$ cat config.mk
export PLATFORM = asap7
export DESIGN_NAME = shift_left2
export DESIGN_NICKNAME = d
export VERILOG_FILES = /design/src/rtl/shift_left2.sv
export SDC_FILE = /design/constraint.sdc
export NUM_CORES = 1
export LEC_CHECK = 0
export BUFFER_PORTS_ARGS = -buffer_cell BUFx2_ASAP7_75t_R
export CORE_ASPECT_RATIO = 0.5
export CORE_MARGIN = 1
export CORE_UTILIZATION = 45
export CORNER = TC
export DETAILED_ROUTE_END_ITERATION = 8
export MAX_ROUTING_LAYER = M5
export PLACE_DENSITY = 0.79
export SLEW_MARGIN = 10
export SYNTH_ARGS = -nofsm -noshare
export SYNTH_HDL_FRONTEND = slang
export SYNTH_SLANG_ARGS = --single-unit
export TNS_END_PERCENT = 100
$ cat constraint.sdc
# times in ps, capacitances in fF
create_clock -name clk -period 115 [get_ports clk]
set_input_delay 11.5 -clock clk [delete_from_list [all_inputs] [get_ports clk]]
set_output_delay 11.5 -clock clk [all_outputs]
set_load 2 [all_outputs]
$ cat src/rtl/shift_left2.sv
// Shift-left-by-SHIFT unit for the EX stage: a zero-latency combinational result
// for the branch adder plus a one-cycle registered copy with valid/overflow status.
module shift_left2 #(
    parameter int WIDTH = 32,
    parameter int SHIFT = 2
) (
    input  logic             clk,
    input  logic             rst_n,
    input  logic [WIDTH-1:0] genericInput,
    input  logic             inValid,
    input  logic             clearSticky,
    output logic [WIDTH-1:0] shiftedGenericOutput,
    output logic [SHIFT-1:0] lostBits,
    output logic             overflow,
    output logic [WIDTH-1:0] regShiftedOutput,
    output logic             regValid,
    output logic             regOverflow,
    output logic             stickyOverflow
);

    // Handshake: inValid is a qualifier only; there is no ready, so every cycle is
    // accepted. regValid is inValid delayed by one edge; regShiftedOutput is only
    // meaningful while regValid is high and holds its last captured value otherwise.

    logic [WIDTH-1:0] reg_data_d, reg_data_q;
    logic             reg_valid_d, reg_valid_q;
    logic             reg_ovf_d, reg_ovf_q;
    logic             sticky_d, sticky_q;

    // Pure logical shift; the bits pushed out the top are only reported, never kept.
    always_comb begin
        shiftedGenericOutput = {genericInput[WIDTH-SHIFT-1:0], {SHIFT{1'b0}}};
        lostBits             = genericInput[WIDTH-1 -: SHIFT];
        overflow             = |lostBits;
    end

    always_comb begin
        reg_data_d  = reg_data_q;
        reg_valid_d = inValid;
        reg_ovf_d   = inValid & overflow;
        sticky_d    = sticky_q;
        if (inValid) begin
            reg_data_d = shiftedGenericOutput;
        end
        // Clear wins over a set arriving in the same cycle.
        if (clearSticky) begin
            sticky_d = 1'b0;
        end else if (inValid && overflow) begin
            sticky_d = 1'b1;
        end
    end

    always_ff @(posedge clk or negedge rst_n) begin
        if (!rst_n) begin
            reg_data_q  <= '0;
            reg_valid_q <= 1'b0;
            reg_ovf_q   <= 1'b0;
            sticky_q    <= 1'b0;
        end else begin
            reg_data_q  <= reg_data_d;
            reg_valid_q <= reg_valid_d;
            reg_ovf_q   <= reg_ovf_d;
            sticky_q    <= sticky_d;
        end
    end

    assign regShiftedOutput = reg_data_q;
    assign regValid         = reg_valid_q;
    assign regOverflow      = reg_ovf_q;
    assign stickyOverflow   = sticky_q;

endmodule

$ cat asap7_excerpts/config.mk
# Excerpt of asap7/config.mk
# A value set with ?= is a default, which the design's own settings replace.
export DONT_USE_CELLS          = *x1p*_ASAP7* *xp*_ASAP7*
export DONT_USE_CELLS          += SDF* ICG*
export MIN_ROUTING_LAYER       ?= M2
export MIN_CLK_ROUTING_LAYER   ?= M4
export MAX_ROUTING_LAYER       ?= M7
$ cat asap7_excerpts/tech.lef
# Excerpt of asap7/lef/asap7_tech_1x_201209.lef
LAYER M1
  TYPE ROUTING ;
  DIRECTION VERTICAL ;
  PITCH 0.036 ;
  WIDTH 0.018 ;
END M1
LAYER M2
  TYPE ROUTING ;
  DIRECTION HORIZONTAL ;
  WIDTH 0.018 ;
  PITCH 0.045 0.036 ;
END M2
LAYER M3
  TYPE ROUTING ;
  DIRECTION VERTICAL ;
  PITCH 0.036 ;
  WIDTH 0.018 ;
END M3
LAYER M4
  TYPE ROUTING ;
  DIRECTION HORIZONTAL ;
  PITCH 0.048 ;
  WIDTH 0.024 ;
END M4
LAYER M5
  TYPE ROUTING ;
  DIRECTION VERTICAL ;
  PITCH 0.048 ;
  WIDTH 0.024 ;
END M5
LAYER M6
  TYPE ROUTING ;
  DIRECTION HORIZONTAL ;
  PITCH 0.064 ;
  WIDTH 0.032 ;
END M6
LAYER M7
  TYPE ROUTING ;
  DIRECTION VERTICAL ;
  PITCH 0.064 ;
  WIDTH 0.032 ;
  TYPE ROUTING ;
  DIRECTION VERTICAL ;
END M7
# Excerpt of asap7/lef/asap7sc7p5t_28_R_1x_220121a.lef
SITE asap7sc7p5t
  CLASS CORE ;
  SIZE 0.054 BY 0.270 ;
END asap7sc7p5t
$ cat asap7_excerpts/setRC.tcl
# Excerpt of asap7/setRC.tcl
# Resistance in kohm and capacitance in fF, per um of wire. Final timing uses extracted values instead.
set_layer_rc -layer M2 -resistance 4.62311E-02 -capacitance 1.84542E-01
set_layer_rc -layer M3 -resistance 3.63251E-02 -capacitance 1.53955E-01
set_layer_rc -layer M4 -resistance 2.03083E-02 -capacitance 1.89434E-01
set_layer_rc -layer M5 -resistance 1.93005E-02 -capacitance 1.71593E-01
set_layer_rc -layer M6 -resistance 1.18619E-02 -capacitance 1.76146E-01
set_layer_rc -layer M7 -resistance 1.25311E-02 -capacitance 1.47030E-01
set_wire_rc -signal -resistance 3.23151E-02 -capacitance 1.73323E-01
set_wire_rc -clock -resistance 5.13971E-02 -capacitance 1.44549E-01
$ cat asap7_excerpts/cells.lib
/* Parts of the Liberty data used for synthesis and timing (excerpt, values as in the source). It
   holds, for a selection of cell families, the type with the most total area after synthesis of the
   first run. It also covers part of the worst setup path after synthesis of the first run. Some of
   that path's arcs have their delay table, in full. All files have the units and conditions of the
   first. Everything else is left out. */
/* asap7/lib/NLDM/asap7sc7p5t_AO_RVT_TT_nldm_211120.lib.gz */
library (asap7sc7p5t_AO_RVT_TT_nldm_211120) {
  delay_model : table_lookup;
  capacitive_load_unit (1,ff);
  leakage_power_unit : "1pW";
  time_unit : "1ps";
  voltage_unit : "1V";
  input_threshold_pct_fall : 50;
  input_threshold_pct_rise : 50;
  nom_temperature : 25;
  nom_voltage : 0.7;
  output_threshold_pct_fall : 50;
  output_threshold_pct_rise : 50;
  slew_lower_threshold_pct_fall : 10;
  slew_lower_threshold_pct_rise : 10;
  slew_upper_threshold_pct_fall : 90;
  slew_upper_threshold_pct_rise : 90;
  operating_conditions (PVT_0P7V_25C) {
    process : 1;
    temperature : 25;
    voltage : 0.7;
  }
  cell (AO21x2_ASAP7_75t_R) {
    area : 0.10206;
    leakage_power () {
      value : 173.034;
    }
    pin (Y) {
      direction : output;
      function : "(A1 * A2) + (B)";
    }
    pin (A1) {
      direction : input;
      capacitance : 0.556339;
    }
    pin (A2) {
      direction : input;
      capacitance : 0.5718;
    }
    pin (B) {
      direction : input;
      capacitance : 0.572446;
    }
  }
}
/* asap7/lib/NLDM/asap7sc7p5t_INVBUF_RVT_TT_nldm_220122.lib.gz */
library (asap7sc7p5t_INVBUF_RVT_TT_nldm_211120) {
  cell (BUFx2_ASAP7_75t_R) {
    area : 0.0729;
    leakage_power () {
      value : 136.426;
    }
    pin (Y) {
      direction : output;
      function : "A";
    }
    pin (A) {
      direction : input;
      capacitance : 0.534279;
    }
  }
  cell (INVx1_ASAP7_75t_R) {
    area : 0.04374;
    leakage_power () {
      value : 51.1588;
    }
    pin (Y) {
      direction : output;
      function : "!A";
    }
    pin (A) {
      direction : input;
      capacitance : 0.619928;
    }
  }
}
/* asap7/lib/NLDM/asap7sc7p5t_OA_RVT_TT_nldm_211120.lib.gz */
library (asap7sc7p5t_OA_RVT_TT_nldm_211120) {
  lu_table_template (delay_template_7x7_x1) {
    variable_1 : input_net_transition;
    variable_2 : total_output_net_capacitance;
  }
  cell (OA21x2_ASAP7_75t_R) {
    area : 0.10206;
    pin (Y) {
      direction : output;
      function : "(A1 * B) + (A2 * B)";
      timing () {
        related_pin : "A1";
        timing_sense : positive_unate;
        timing_type : combinational;
        cell_rise (delay_template_7x7_x1) {
          index_1 ("5, 10, 20, 40, 80, 160, 320");
          index_2 ("1.44, 2.88, 5.76, 11.52, 23.04, 46.08, 92.16");
          values ( \
            "21.0349, 24.7127, 31.0961, 42.888, 65.8592, 111.526, 202.702", \
            "22.5516, 26.2269, 32.6024, 44.4034, 67.3865, 113.053, 204.213", \
            "25.8528, 29.4723, 35.859, 47.6353, 70.6087, 116.278, 207.46", \
            "31.4207, 35.1185, 41.488, 53.3278, 76.3307, 122.024, 213.208", \
            "39.0918, 42.889, 49.3248, 61.2205, 84.3366, 130.022, 221.215", \
            "49.5126, 53.5061, 60.0619, 71.9549, 95.0135, 140.977, 232.102", \
            "62.9081, 67.4055, 74.4146, 86.3333, 109.276, 155.125, 246.276" \
          );
        }
      }
    }
    pin (A1) {
      direction : input;
      capacitance : 0.554684;
    }
    pin (A2) {
      direction : input;
      capacitance : 0.584891;
    }
    pin (B) {
      direction : input;
      capacitance : 0.572654;
    }
  }
}
/* asap7/lib/NLDM/asap7sc7p5t_SEQ_RVT_TT_nldm_220123.lib */
library (asap7sc7p5t_SEQ_RVT_TT_nldm_220123) {
  lu_table_template (delay_template_7x7) {
    variable_1 : input_net_transition;
    variable_2 : total_output_net_capacitance;
  }
  cell (DFFASRHQNx1_ASAP7_75t_R) {
    area : 0.37908;
    leakage_power () {
      value : 288.555;
    }
    pin (QN) {
      direction : output;
      function : "IQN";
      timing () {
        related_pin : "CLK";
        timing_sense : non_unate;
        timing_type : rising_edge;
        cell_fall (delay_template_7x7) {
          index_1 ("5, 10, 20, 40, 80, 160, 320");
          index_2 ("0.72, 1.44, 2.88, 5.76, 11.52, 23.04, 46.08");
          values ( \
            "52.3163, 58.133, 67.2161, 80.6453, 102.26, 141.037, 216.121", \
            "54.0278, 59.8579, 68.9454, 82.3745, 103.994, 142.767, 217.848", \
            "57.3852, 63.2169, 72.3062, 85.7377, 107.359, 146.133, 221.215", \
            "63.0432, 68.8819, 77.9739, 91.4094, 113.046, 151.79, 226.828", \
            "71.2421, 77.1001, 86.1947, 99.6339, 121.274, 160.028, 235.072", \
            "82.509, 88.3227, 97.4044, 110.844, 132.466, 171.227, 246.26", \
            "97.6352, 103.419, 112.47, 125.896, 147.549, 186.348, 261.403" \
          );
        }
      }
    }
    pin (CLK) {
      direction : input;
      capacitance : 0.462899;
    }
    pin (D) {
      direction : input;
      capacitance : 0.561679;
    }
    pin (RESETN) {
      direction : input;
      capacitance : 0.73979;
    }
    pin (SETN) {
      direction : input;
      capacitance : 1.07945;
    }
    ff (IQN,IQNN) {
      clear : "!SETN";
      clocked_on : "CLK";
      next_state : "!D";
      preset : "!RESETN";
    }
  }
}
/* asap7/lib/NLDM/asap7sc7p5t_SIMPLE_RVT_TT_nldm_211120.lib.gz */
library (asap7sc7p5t_SIMPLE_RVT_TT_nldm_211120) {
  cell (NOR2x1_ASAP7_75t_R) {
    area : 0.08748;
    leakage_power () {
      value : 82.0628;
    }
    pin (Y) {
      direction : output;
      function : "(!A * !B)";
    }
    pin (A) {
      direction : input;
      capacitance : 1.00136;
    }
    pin (B) {
      direction : input;
      capacitance : 1.01718;
    }
  }
}
Word-level counts from Yosys, hierarchy flattened
Cells that the tools add are included.
Cells by class
  muxes and demuxes: 2
  bitwise operators: 1
  reductions and logical operators: 3
Operators by type and width (count)
  $mux W1: 2
  $reduce_bool A2 Y1: 1
  $reduce_or A2 Y1: 1
  $and A1 B1 Y1: 1
  $logic_and A1 B1 Y1: 1
Storage, ports and cells
  register bits after elaboration: 33
  input port bits: 36
  output and inout port bits: 70
  logic and storage cells: 10

Longest topological paths before layout
Gate-level depths: netlist of the first run.
  depth after elaboration: 4
  gate-level depth with buffers: 4
  depth with buffers taken out: 3

Least setup slack after synthesis of the first run
OpenSTA, ideal clock, no wires.
  path type: reg-to-reg
  start point: reg stickyOverflow (netlist name)
  end point: reg sticky_q, in the netlist stickyOverflow
  setup time: 18.8 ps
  arrival time: 95.1 ps
  data required time: 96.2 ps
  setup slack: 1.0 ps
  stages on the path, launching flop included: 3
  path buffers: 0
  clock period less this slack: 114.0 ps
  cell sequence: DFFASRHQNx1 -> INVx1 -> OA21x2
RTL lines
  end signal, assigned: RTL line 63  | sticky_q <= sticky_d;
  end, declared: RTL line 28  | logic sticky_d, sticky_q;

Worst setup path after layout of the first run
  start point: reg reg_data_q[31], in the netlist regShiftedOutput[31]
  end point: out regShiftedOutput[31]
RTL lines
  start, declared: RTL line 25  | logic [WIDTH-1:0] reg_data_d, reg_data_q;
  start signal, assigned: RTL line 60  | reg_data_q <= reg_data_d;
  end, declared: RTL line 15  | output logic [WIDTH-1:0] regShiftedOutput,
No word-level cell between the ends.

Use of the excerpt's cells after synthesis of the first run
Instances and area
  DFFASRHQNx1: count 33, total area 12.510 um^2
  AO21x2: count 28, total area 2.858 um^2
  BUFx2: count 36, total area 2.624 um^2
  NOR2x1: count 28, total area 2.449 um^2
  INVx1: count 36, total area 1.575 um^2
  OA21x2: count 3, total area 0.306 um^2
  types not in the excerpt (7): count 13, total area 2.012 um^2
  all cells: count 177, total area 24.334 um^2

Slew, load and delay along the worst setup path after synthesis of the first run
OpenSTA, ideal clock, no wires.
Start of the path
  path type: reg-to-reg
  clock arrival at the launching flip-flop: 0.0 ps
Arc by arc
  DFFASRHQNx1: pins CLK -> QN, edge in and out rise -> fall, input transition 0.0 ps, output load 0.62 fF, cell delay 49.8 ps
  INVx1: pins A -> Y, edge in and out fall -> rise, input transition 20.3 ps, output load 2.55 fF, cell delay 19.9 ps
  OA21x2: pins A1 -> Y, edge in and out rise -> rise, input transition 26.5 ps, output load 0.56 fF, cell delay 25.4 ps
At the end point
  arrival time: 95.1 ps
  data required time: 96.2 ps
  setup slack: 1.0 ps

==> metrics.txt, run 1 <==
r2r endpoint regShiftedOutput[31]; Starting Density 48.3%; total die area 89.3 sq um; maximum VDD drop 9.43 mV; vias per cell 5.27; M4 Wirelength 60 um; Final Total Pwr 0.811 mW; clock skew 0 ps; initial drt markers 21; Distinct cells, synth 13; Die H 7.20 um; WHS 1.90 ps; total CTS buffers 5; Clock Sinks 33; Synth Cell Area 24.3 sq um; area grow syn2layout 62.9%; HP Class in2async; drt drc 0; final WL 635 um; core outline area 50.4 sq um; clock buffer depth 2; DR pass1 iterations 2; Mapped Cells 177; Nets 415; R2R cell count 3; worst slew pin tran 51.9 ps; Leak Pwr 29.4 nW; global-route wire length before repair 959 um; Via Count 2189; synthesized area per cell 0.137 sq um; DR WL/cell 1.53 um; YS warnings 1; number of core rows 18; crit path time final 166 ps; reg2reg setup slack -23 ps; Worst-Skew Late Latency 50 ps; I/O pins 106; Cell Pwr Density 20500 nW/um^2; status finished with violations; area occupied by multi-input gates 6.23 sq um; GP Congestion 0.566; endpoints failing setup 64; # diodes 0; Max-Cap Viols 0; GRT overflow 0; worst setup path class reg2out; fin. max-slew vios 0; Fill cells 230; setup slack after layout -51.3 ps; Routed M2 length 181 um; pin count of the biggest net entering global routing 25; Die X 12.4 um; CP endpoint kind output pin; startpoint types flip-flop; H-tree depth 2; RR Startpoint regShiftedOutput[31]; violated checks setup timing; share of layout cells above drive strength 1 64.6%; RSZ-0062 raised after global routing yes; gr usage total 11.1%; crit path max fanout 2; Final ANT Viol Nets 0; Reg area 12.5 sq um; CTS tree done; Seq cells post-synth 33; Detail Placement HPWL 400 um; fmax 6010 MHz; CTS clk-pin slew, worst paths 29 ps; DR WL M3 331 um; post-synthesis sequential area ratio 51.4%; CP required 104 ps; Worst Path Arrival 155 ps; PortBufs 101; Hold Violations, Final 0; Tcrit/Tclk final 145%; Worst slew margin 83.8%; root buf cell BUFx2; vias in the first global route 2313
==> per-layer routing <==
layer,track usage (%),part of all wire [%]
M6,-,0
M3,19.6,52
M5,5.12,9.6
M7,-,0
M2,13.2,29
M4,4.03,9.4
==> cells in the final DEF, fill, tap and decap left out <==
master,n
DFFASRHQNx1,33
BUFx6f,4
NAND2x2,2
BUFx8,1
OA21x2,3
AO21x2,28
TIELOx1,4
OR2x6,1
BUFx3,65
TIEHIx1,33
BUFx2,140
AND2x4,1
NOR2x1,28
INVx1,36
==> registers in the layout (all words and copies together) (netlist names) <==
| register | flops |
|---|---|
| regShiftedOutput | 30 |
| regOverflow | 1 |
| regValid | 1 |
| stickyOverflow | 1 |
==> through the flow <==
step / instance area, sq um / TNS, ps / cells / worst slack [ps] / util (%)
after floorplan: 25.9 / 0 / 212 / 1.04 / -
after global placement: 31.0 / -175 / 311 / -12.9 / 61.5
after detailed placement: 31.0 / -201 / 311 / -13.7 / 61.5
after CTS: 39.1 / -1904 / 409 / -51.7 / 77.7
after global routing: 39.6 / -2346 / 415 / -56.9 / 78.6
final: 39.6 / -2026 / 415 / -51.3 / 78.6
==> repair_timing <==
item                                    CTS  global route
hold buffers                             64             2
endpoints found under the hold margin    65             1
pin swaps                                 1             0
gates resized for setup                  33             0
endpoints found under the setup margin   37            63
setup buffers                            27             9
==> worst max-delay path by stage <==
stage                     slack [ps]            startpoint  cells past startpoint              endpoint
after floorplan                    1        stickyOverflow                      2        stickyOverflow
after global placement           -13               inValid                      4  regShiftedOutput[28]
after detailed placement         -14               inValid                      4  regShiftedOutput[28]
after CTS                        -52  regShiftedOutput[21]                      2  regShiftedOutput[21]
after global routing             -57  regShiftedOutput[24]                      2  regShiftedOutput[24]
final                            -51  regShiftedOutput[31]                      2  regShiftedOutput[31]
==> cell type report <==
class | instances | area share (%)
timing repair buffer | 203 | 40.5
sequential | 33 | 31.6
multi-input combinational | 63 | 15.7
tie | 37 | 4.08
inverter | 36 | 3.97
tap | 36 | 2.65
clock buffer | 7 | 1.55
==> synthesized netlist by cell type (all sizes together) <==
cell       number  area (sq um)
AND2            1         0.146
AO21           28          2.86
BUF            43          3.94
DFFASRHQN      33          12.5
INV            36          1.57
NAND2           2         0.292
NOR2           28          2.45
OA21            3         0.306
OR2             1         0.175
TIEHI           1        0.0437
TIELO           1        0.0437
==> report_power, final <==
part | switching (mW) | internal [mW]
clock network | 0.106 | 0.0818
registers | 0.0172 | 0.298
logic | 0.133 | 0.175
==> worst max-delay path: stages (launching register included) <==
cell,delay [ps]
DFFASRHQNx1,68
INVx1,16
BUFx3,21
==> cells by family (layout without fill, tap and decap cells) <==
| family | Yosys count | after routing | share of synthesized area [%] |
|---|---|---|---|
| compound gates | 31 | 31 | 13.0 |
| other cells | 2 | 37 | 0.359 |
| flops | 33 | 33 | 51.4 |
| simple gates | 32 | 32 | 12.6 |
| buf+inv | 79 | 246 | 22.6 |
No activity file was read; power rests on OpenSTA's default activity.
==> run 2: changes to the inputs <==
--- a/config.mk
+++ b/config.mk
@@ -5,7 +5,7 @@
 export SDC_FILE = /design/constraint.sdc
 export NUM_CORES = 1
 export LEC_CHECK = 0
-export BUFFER_PORTS_ARGS = -buffer_cell BUFx2_ASAP7_75t_R
+export BUFFER_PORTS_ARGS = -buffer_cell BUFx4_ASAP7_75t_R
 export CORE_ASPECT_RATIO = 0.5
 export CORE_MARGIN = 1
 export CORE_UTILIZATION = 45
==> run 2 against run 1 <==
  * The run still ends with setup timing unresolved
  * Sequential share of layout area down 0.37 points
  * Clock power about the same
  * Die area stayed put
  * Clock skew unchanged
  * Hold slack improved by 1.4 ps
  * Setup slack worse by 0.67 ps
  * Via count is 10% lower
  * Total power is 1.8% higher
  * First-iteration DRC count is 29% higher
  * Combinational power grew 5%
  * Critical path depth unchanged
  * Largest cell class unchanged
==> metrics.txt, run 2 (synthesis results as in run 1) <==
status finished with violations (unchanged); violated checks setup timing (unchanged); Via Count 1969 (was 2189); most frequent cells in the layout BUFx4 (68), BUFx2 (41), INVx1 (35), DFFASRHQNx1 (33), TIEHIx1 (33) (was BUFx2 (140), BUFx3 (65), INVx1 (36), DFFASRHQNx1 (33), TIEHIx1 (33)); HP Class in2reg (was in2async); buffers and inverters on the worst path 2 (unchanged); CP max-delay cell DFFASRHQNx1 (unchanged); Cell Pwr Density 20600 nW/um^2 (was 20500 nW/um^2); area occupied by multi-input gates 6.23 sq um (unchanged); max reg flops 30 (unchanged); Final Total Pwr 0.826 mW (was 0.811 mW); pin count of the biggest net entering global routing 34 (was 25); root buf cell BUFx2 (unchanged); drt drc 0 (unchanged); worst slew pin tran 143 ps (was 51.9 ps); maximum VDD drop 10.2 mV (was 9.43 mV); worst path cell trace INVx1 -> BUFx4f (was INVx1 -> BUFx3); Detail Placement HPWL 398 um (was 400 um); Worst slew margin 55.3% (was 83.8%); Die X 12.4 um (unchanged); fmax 5990 MHz (was 6010 MHz); clock skew 0 ps (unchanged); most common cell after layout, fill and taps aside BUFx4 (was BUFx2); Reg area 12.5 sq um (unchanged); Tcrit/Tclk final 145% (about the same); Starting Density 48.3% (unchanged); endpoints failing setup 62 (was 64); CP required 104 ps (about the same); Hold Violations, Final 0 (unchanged); Worst Path Arrival 156 ps (was 155 ps); CTS clk-pin slew, worst paths 30 ps (was 29 ps); worst setup path class reg2out (unchanged); vias per cell 5.17 (was 5.27); final core utilization 79.6% (was 78.6%); H-tree depth 2 (unchanged); I/O pins 106 (unchanged); RSZ-0062 raised after global routing yes (unchanged); initial drt markers 27 (was 21); DR WL M3 289 um (was 331 um); Routed M2 length 169 um (was 181 um); Clock Sinks 33 (unchanged); clock buffer depth 2 (unchanged); CTS tree done (unchanged); total CTS buffers 5 (unchanged); Leak Pwr 31.7 nW (was 29.4 nW); DR WL/cell 1.49 um (was 1.53 um); M4 Wirelength 46 um (was 60 um); fin. max-slew vios 0 (unchanged); vias in the first global route 2056 (was 2313); GRT overflow 0 (unchanged); # diodes 0 (unchanged); total die area 89.3 sq um (unchanged); Die H 7.20 um (unchanged); Max-Cap Viols 0 (unchanged); core outline area 50.4 sq um (unchanged); area grow syn2layout 64.8% (was 62.9%); gr usage total 10.5% (was 11.1%); setup slack after layout -52.0 ps (was -51.3 ps); crit-path leading delay family flip-flops (unchanged); Nets 381 (was 415); Final ANT Viol Nets 0 (unchanged); placed cell count 310 (was 311); crit path time final 167 ps (was 166 ps); DR pass1 iterations 3 (was 2); CP peak stage delay 68 ps (about the same); Worst-Skew Late Latency 49 ps (was 50 ps); PortBufs 101 (unchanged); CP endpoint kind output pin (unchanged); dpl ws -8.06 ps (was -13.7 ps); GP Congestion 0.582 (was 0.566); share of layout cells above drive strength 1 61.4% (was 64.6%); post-route insts no fill 381 (was 415); final WL 567 um (was 635 um); DR top layer M5 (unchanged); startpoint types flip-flop (unchanged); crit path max fanout 2 (unchanged); Fill cells 225 (was 230); WHS 3.28 ps (was 1.90 ps); number of core rows 18 (unchanged); global-route wire length before repair 905 um (was 959 um)
## run 2: cell count changes in the layout (fill, tap and decap cells not counted), sizes merged
cell	change
BUF	-34
## run 2: per-stage QoR
step	area [sq um]	TNS (ps)
global placement	33.9	-114
floorplan	25.9	0
CTS	39.9	-1958
finish	40.1	-1996
global route	40.1	-2301
detailed placement	33.9	-135
## run 2: power breakdown
part / switching, mW / internal, mW / total [mW]
registers: 0.0168 / 0.298 / 0.315
logic: 0.130 / 0.192 / 0.322
clock network: 0.107 / 0.0819 / 0.189
total: 0.254 / 0.572 / 0.826
## run 2: final timing paths
path	start	end	slack [ps]	depth (start not counted)
worst max-delay path	regShiftedOutput[21]	regShiftedOutput[21]	-52	2
worst min-delay path	genericInput[21]	regShiftedOutput[23]	3	3
worst max register to register	regShiftedOutput[5]	regShiftedOutput[5]	-18	3
worst min register to register	stickyOverflow	stickyOverflow	72	2
max in group asynchronous	rst_n	regShiftedOutput[10]	61	3
min in group asynchronous	rst_n	regShiftedOutput[19]	18	3
## run 2: metal layers
| metal | track usage (%) | up-vias |
|---|---|---|
| M1 | - | 778 |
| M2 | 13.2 | 984 |
| M3 | 17.5 | 131 |
| M4 | 3.62 | 76 |
| M5 | 5.27 | 0 |
| M6 | - | 0 |
| M7 | - | - |
## run 2: area by class of cell
class	instances	area share (%)
Tie cell	37	4.04
Sequential cell	33	31.2
Inverter	36	3.96
Clock buffer	7	1.53
Timing Repair Buffer	169	41.1
Multi-Input combinational cell	63	15.5
Tap cell	36	2.62
## run 2: tightest hold or removal path, stage by stage
cell	delay, ps
BUFx2	15
BUFx4	24
AO21x2	23
## run 2: repair_timing
| item | in CTS | in global routing |
|---|---|---|
| setup buffers | 27 | 10 |
| gates resized for setup | 33 | 2 |
| hold buffers | 35 | 0 |
| pin swaps | 0 | 1 |
| endpoints found under the hold margin | 65 | 0 |
| endpoints found under the setup margin | 35 | 63 |
==> run 3: changes to the inputs <==
--- a/config.mk
+++ b/config.mk
@@ -5,6 +5,7 @@
 export SDC_FILE = /design/constraint.sdc
 export NUM_CORES = 1
 export LEC_CHECK = 0
+export ABC_CLOCK_PERIOD_IN_PS = 115
 export BUFFER_PORTS_ARGS = -buffer_cell BUFx4_ASAP7_75t_R
 export CORE_ASPECT_RATIO = 0.5
 export CORE_MARGIN = 1
@@ -13,6 +14,7 @@
 export DETAILED_ROUTE_END_ITERATION = 8
 export MAX_ROUTING_LAYER = M5
 export PLACE_DENSITY = 0.79
+export SETUP_SLACK_MARGIN = 30.0
 export SLEW_MARGIN = 10
 export SYNTH_ARGS = -nofsm -noshare
 export SYNTH_HDL_FRONTEND = slang
==> run 3 against run 2 <==
  * The flow still finishes with violations (setup timing)
  * Final cell count rose by 6.6%
  * Register-to-register slack worse by 14 ps
  * Critical path depth unchanged
  * Via count rose by 8.0%
  * Utilization increased by 6.0 points
  * Hold slack got worse by 0.27 ps
  * Final area up 7.6%
  * Non-clock buffer count up 24
  * Critical path type unchanged
==> metrics.txt, run 3 (synthesis results as in run 1) <==
Clk pwr share 26.3% (was 22.9%); clock buffer depth 2 (unchanged); pin count of the biggest net entering global routing 34 (unchanged); Worst slew margin 54.4% (was 55.3%); internal power 0.642 mW (was 0.572 mW); worst setup path class reg2out (unchanged); CTS tree done (unchanged); area grow syn2layout 77.3% (was 64.8%); routing usage on M2 13.1% (was 13.2%); Die X 12.4 um (unchanged); violated checks setup timing (unchanged); crit path time final 171 ps (was 167 ps); RR Startpoint regShiftedOutput[30] (was regShiftedOutput[5]); Reg area 12.5 sq um (unchanged); placed cell count 312 (was 310); GR Util M3 18.2% (was 17.5%); gr busiest metal M3 (unchanged); WHS 3.02 ps (was 3.28 ps); Clock Sinks 33 (unchanged); total CTS buffers 5 (unchanged); GP Congestion 0.587 (was 0.582); R2R cell count 4 (was 3); I/O pins 106 (unchanged); Via Count 2127 (was 1969); Die H 7.20 um (unchanged); HP Class in2reg (unchanged); WHS Endpoint regShiftedOutput[17] (was regShiftedOutput[23]); number of core rows 18 (unchanged); Detail Placement HPWL 402 um (was 398 um); Fill cells 201 (was 225); area occupied by multi-input gates 6.46 sq um (was 6.23 sq um); Leak Pwr 35.7 nW (was 31.7 nW); Post-Route Setup TNS -2216 ps (was -1996 ps); Worst Path Arrival 159 ps (was 156 ps); r2r endpoint regShiftedOutput[30] (was regShiftedOutput[5]); startpoint types flip-flop (unchanged); most frequent cells in the layout BUFx4 (65), BUFx2 (51), BUFx3 (35) (was BUFx4 (68), BUFx2 (41), INVx1 (35), DFFASRHQNx1 (33), TIEHIx1 (33)); RSZ-0062 raised after global routing yes (unchanged); share of layout cells above drive strength 1 65.7% (was 61.4%); DR WL/cell 1.62 um (was 1.49 um); final WL 658 um (was 567 um); Worst-Skew Late Latency 52 ps (was 49 ps); switching portion of total power 30.1% (was 30.7%); dpl ws -7.78 ps (was -8.06 ps); # diodes 0 (unchanged); max reg flops 30 (unchanged); Hold Path Depth 3 (unchanged); GRT overflow 0 (unchanged); CP endpoint kind output pin (unchanged); vias in the first global route 2120 (was 2056); Nets 405 (was 381); Max-Cap Viols 0 (unchanged); CP required 104 ps (about the same); status finished with violations (unchanged); CTS clk-pin slew, worst paths 33 ps (was 30 ps); clock skew 0 ps (unchanged); DR pass1 iterations 3 (unchanged); worst slew pin tran 146 ps (was 143 ps); CP max-delay cell DFFASRHQNx1 (unchanged); PortBufs 101 (unchanged); reg2reg setup slack -32 ps (was -18 ps); Hold Violations, Final 0 (unchanged); buffers and inverters on the worst path 2 (unchanged); post-route insts no fill 406 (was 381); Starting Density 48.3% (unchanged); drt drc 0 (unchanged); fin. max-slew vios 0 (unchanged); vias per cell 5.24 (was 5.17); M4 Resource Use GR 3.48% (was 3.62%); most common cell after layout, fill and taps aside BUFx4 (unchanged); CP peak stage delay 69 ps (was 68 ps); Net Sw Power 0.276 mW (was 0.254 mW); total die area 89.3 sq um (unchanged); root buf cell BUFx2 (unchanged); crit-path leading delay family flip-flops (unchanged); crit path max fanout 2 (unchanged); Final ANT Viol Nets 0 (unchanged); global-route wire length before repair 924 um (was 905 um); setup slack after layout -55.7 ps (was -52.0 ps); gr usage total 10.6% (was 10.5%); initial drt markers 29 (was 27); Flop pwr share 34.4% (was 38.1%); maximum VDD drop 13.0 mV (was 10.2 mV); Tcrit/Tclk final 148% (was 145%); Cell Pwr Density 21300 nW/um^2 (was 20600 nW/um^2); Gate power share 39.4% (was 39.0%); H-tree depth 2 (unchanged); core outline area 50.4 sq um (unchanged); HP Start genericInput[15] (was genericInput[21]); endpoints failing setup 62 (unchanged); worst path cell trace INVx1 -> BUFx4f (unchanged); fmax 5860 MHz (was 5990 MHz)
==> run 3: cell count changes in the layout (fill, tap and decap cells not counted), sizes merged <==
cell / before / now
BUF: 176 / 201
==> run 3: worst max-delay path by stage <==
| stage | cells after the start | start | endpoint | slack (ps) |
|---|---|---|---|---|
| after detailed placement | 4 | inValid | stickyOverflow | -8 |
| after global routing | 2 | regShiftedOutput[17] | regShiftedOutput[17] | -65 |
| after CTS | 2 | regShiftedOutput[24] | regShiftedOutput[24] | -55 |
| after global placement | 4 | inValid | stickyOverflow | -6 |
| final | 2 | regShiftedOutput[17] | regShiftedOutput[17] | -56 |
| after floorplan | 2 | regShiftedOutput[25] | regShiftedOutput[25] | 4 |
==> run 3: repair_timing <==
action	CTS	global route
pin swaps	2	0
resized for setup	40	13
endpoints found under the hold margin	65	10
hold buffers	35	10
endpoints found under the setup margin	65	64
setup buffers	28	13
==> run 3: per-stage QoR <==
| stage | utilization (%) | total power [mW] | cell area [sq um] |
|---|---|---|---|
| after CTS | 80.4 | 0.876 | 40.5 |
| after floorplan | - | 0.467 | 25.9 |
| after global routing | 85.6 | 0.944 | 43.1 |
| after detailed placement | 67.5 | 0.576 | 34.0 |
| after global placement | 67.5 | 0.573 | 34.0 |
| final | 85.6 | 0.918 | 43.1 |
==> run 3: cell type report <==
type                       count  share of cell area, %
inverter                      36                   3.75
sequential                    33                   29.0
tie                           37                   3.75
clock buffer                   8                   1.96
multi-input combinational     63                   15.0
tap                           36                   2.43
timing repair buffer         193                   44.1
==> run 3: metal layers <==
| metal | wire length (um) | vias up | part of all wire, % |
|---|---|---|---|
| M7 | 0 | - | 0 |
| M6 | 0 | 0 | 0 |
| M5 | 72 | 0 | 11 |
| M4 | 60 | 80 | 9.1 |
| M3 | 336 | 152 | 51 |
| M2 | 189 | 1068 | 29 |
| M1 | - | 827 | - |
==> run 3: worst reg2reg max path: cells and delay by family (launching register included) <==
family	cells	stage delay (ps)
AND/OR/NAND/NOR	1	9
flip-flops	1	67
AO/OA/AOI/OAI	1	18
buffers and inverters	2	41
==> run 3: power groups by stage <==
stage / sequential [mW] / clock (mW) / combinational [mW]
global placement: 0.327 / 0 / 0.246
finish: 0.315 / 0.241 / 0.361
CTS: 0.315 / 0.241 / 0.320
global route: 0.317 / 0.252 / 0.374
detailed placement: 0.328 / 0 / 0.248
floorplan: 0.325 / 0 / 0.142
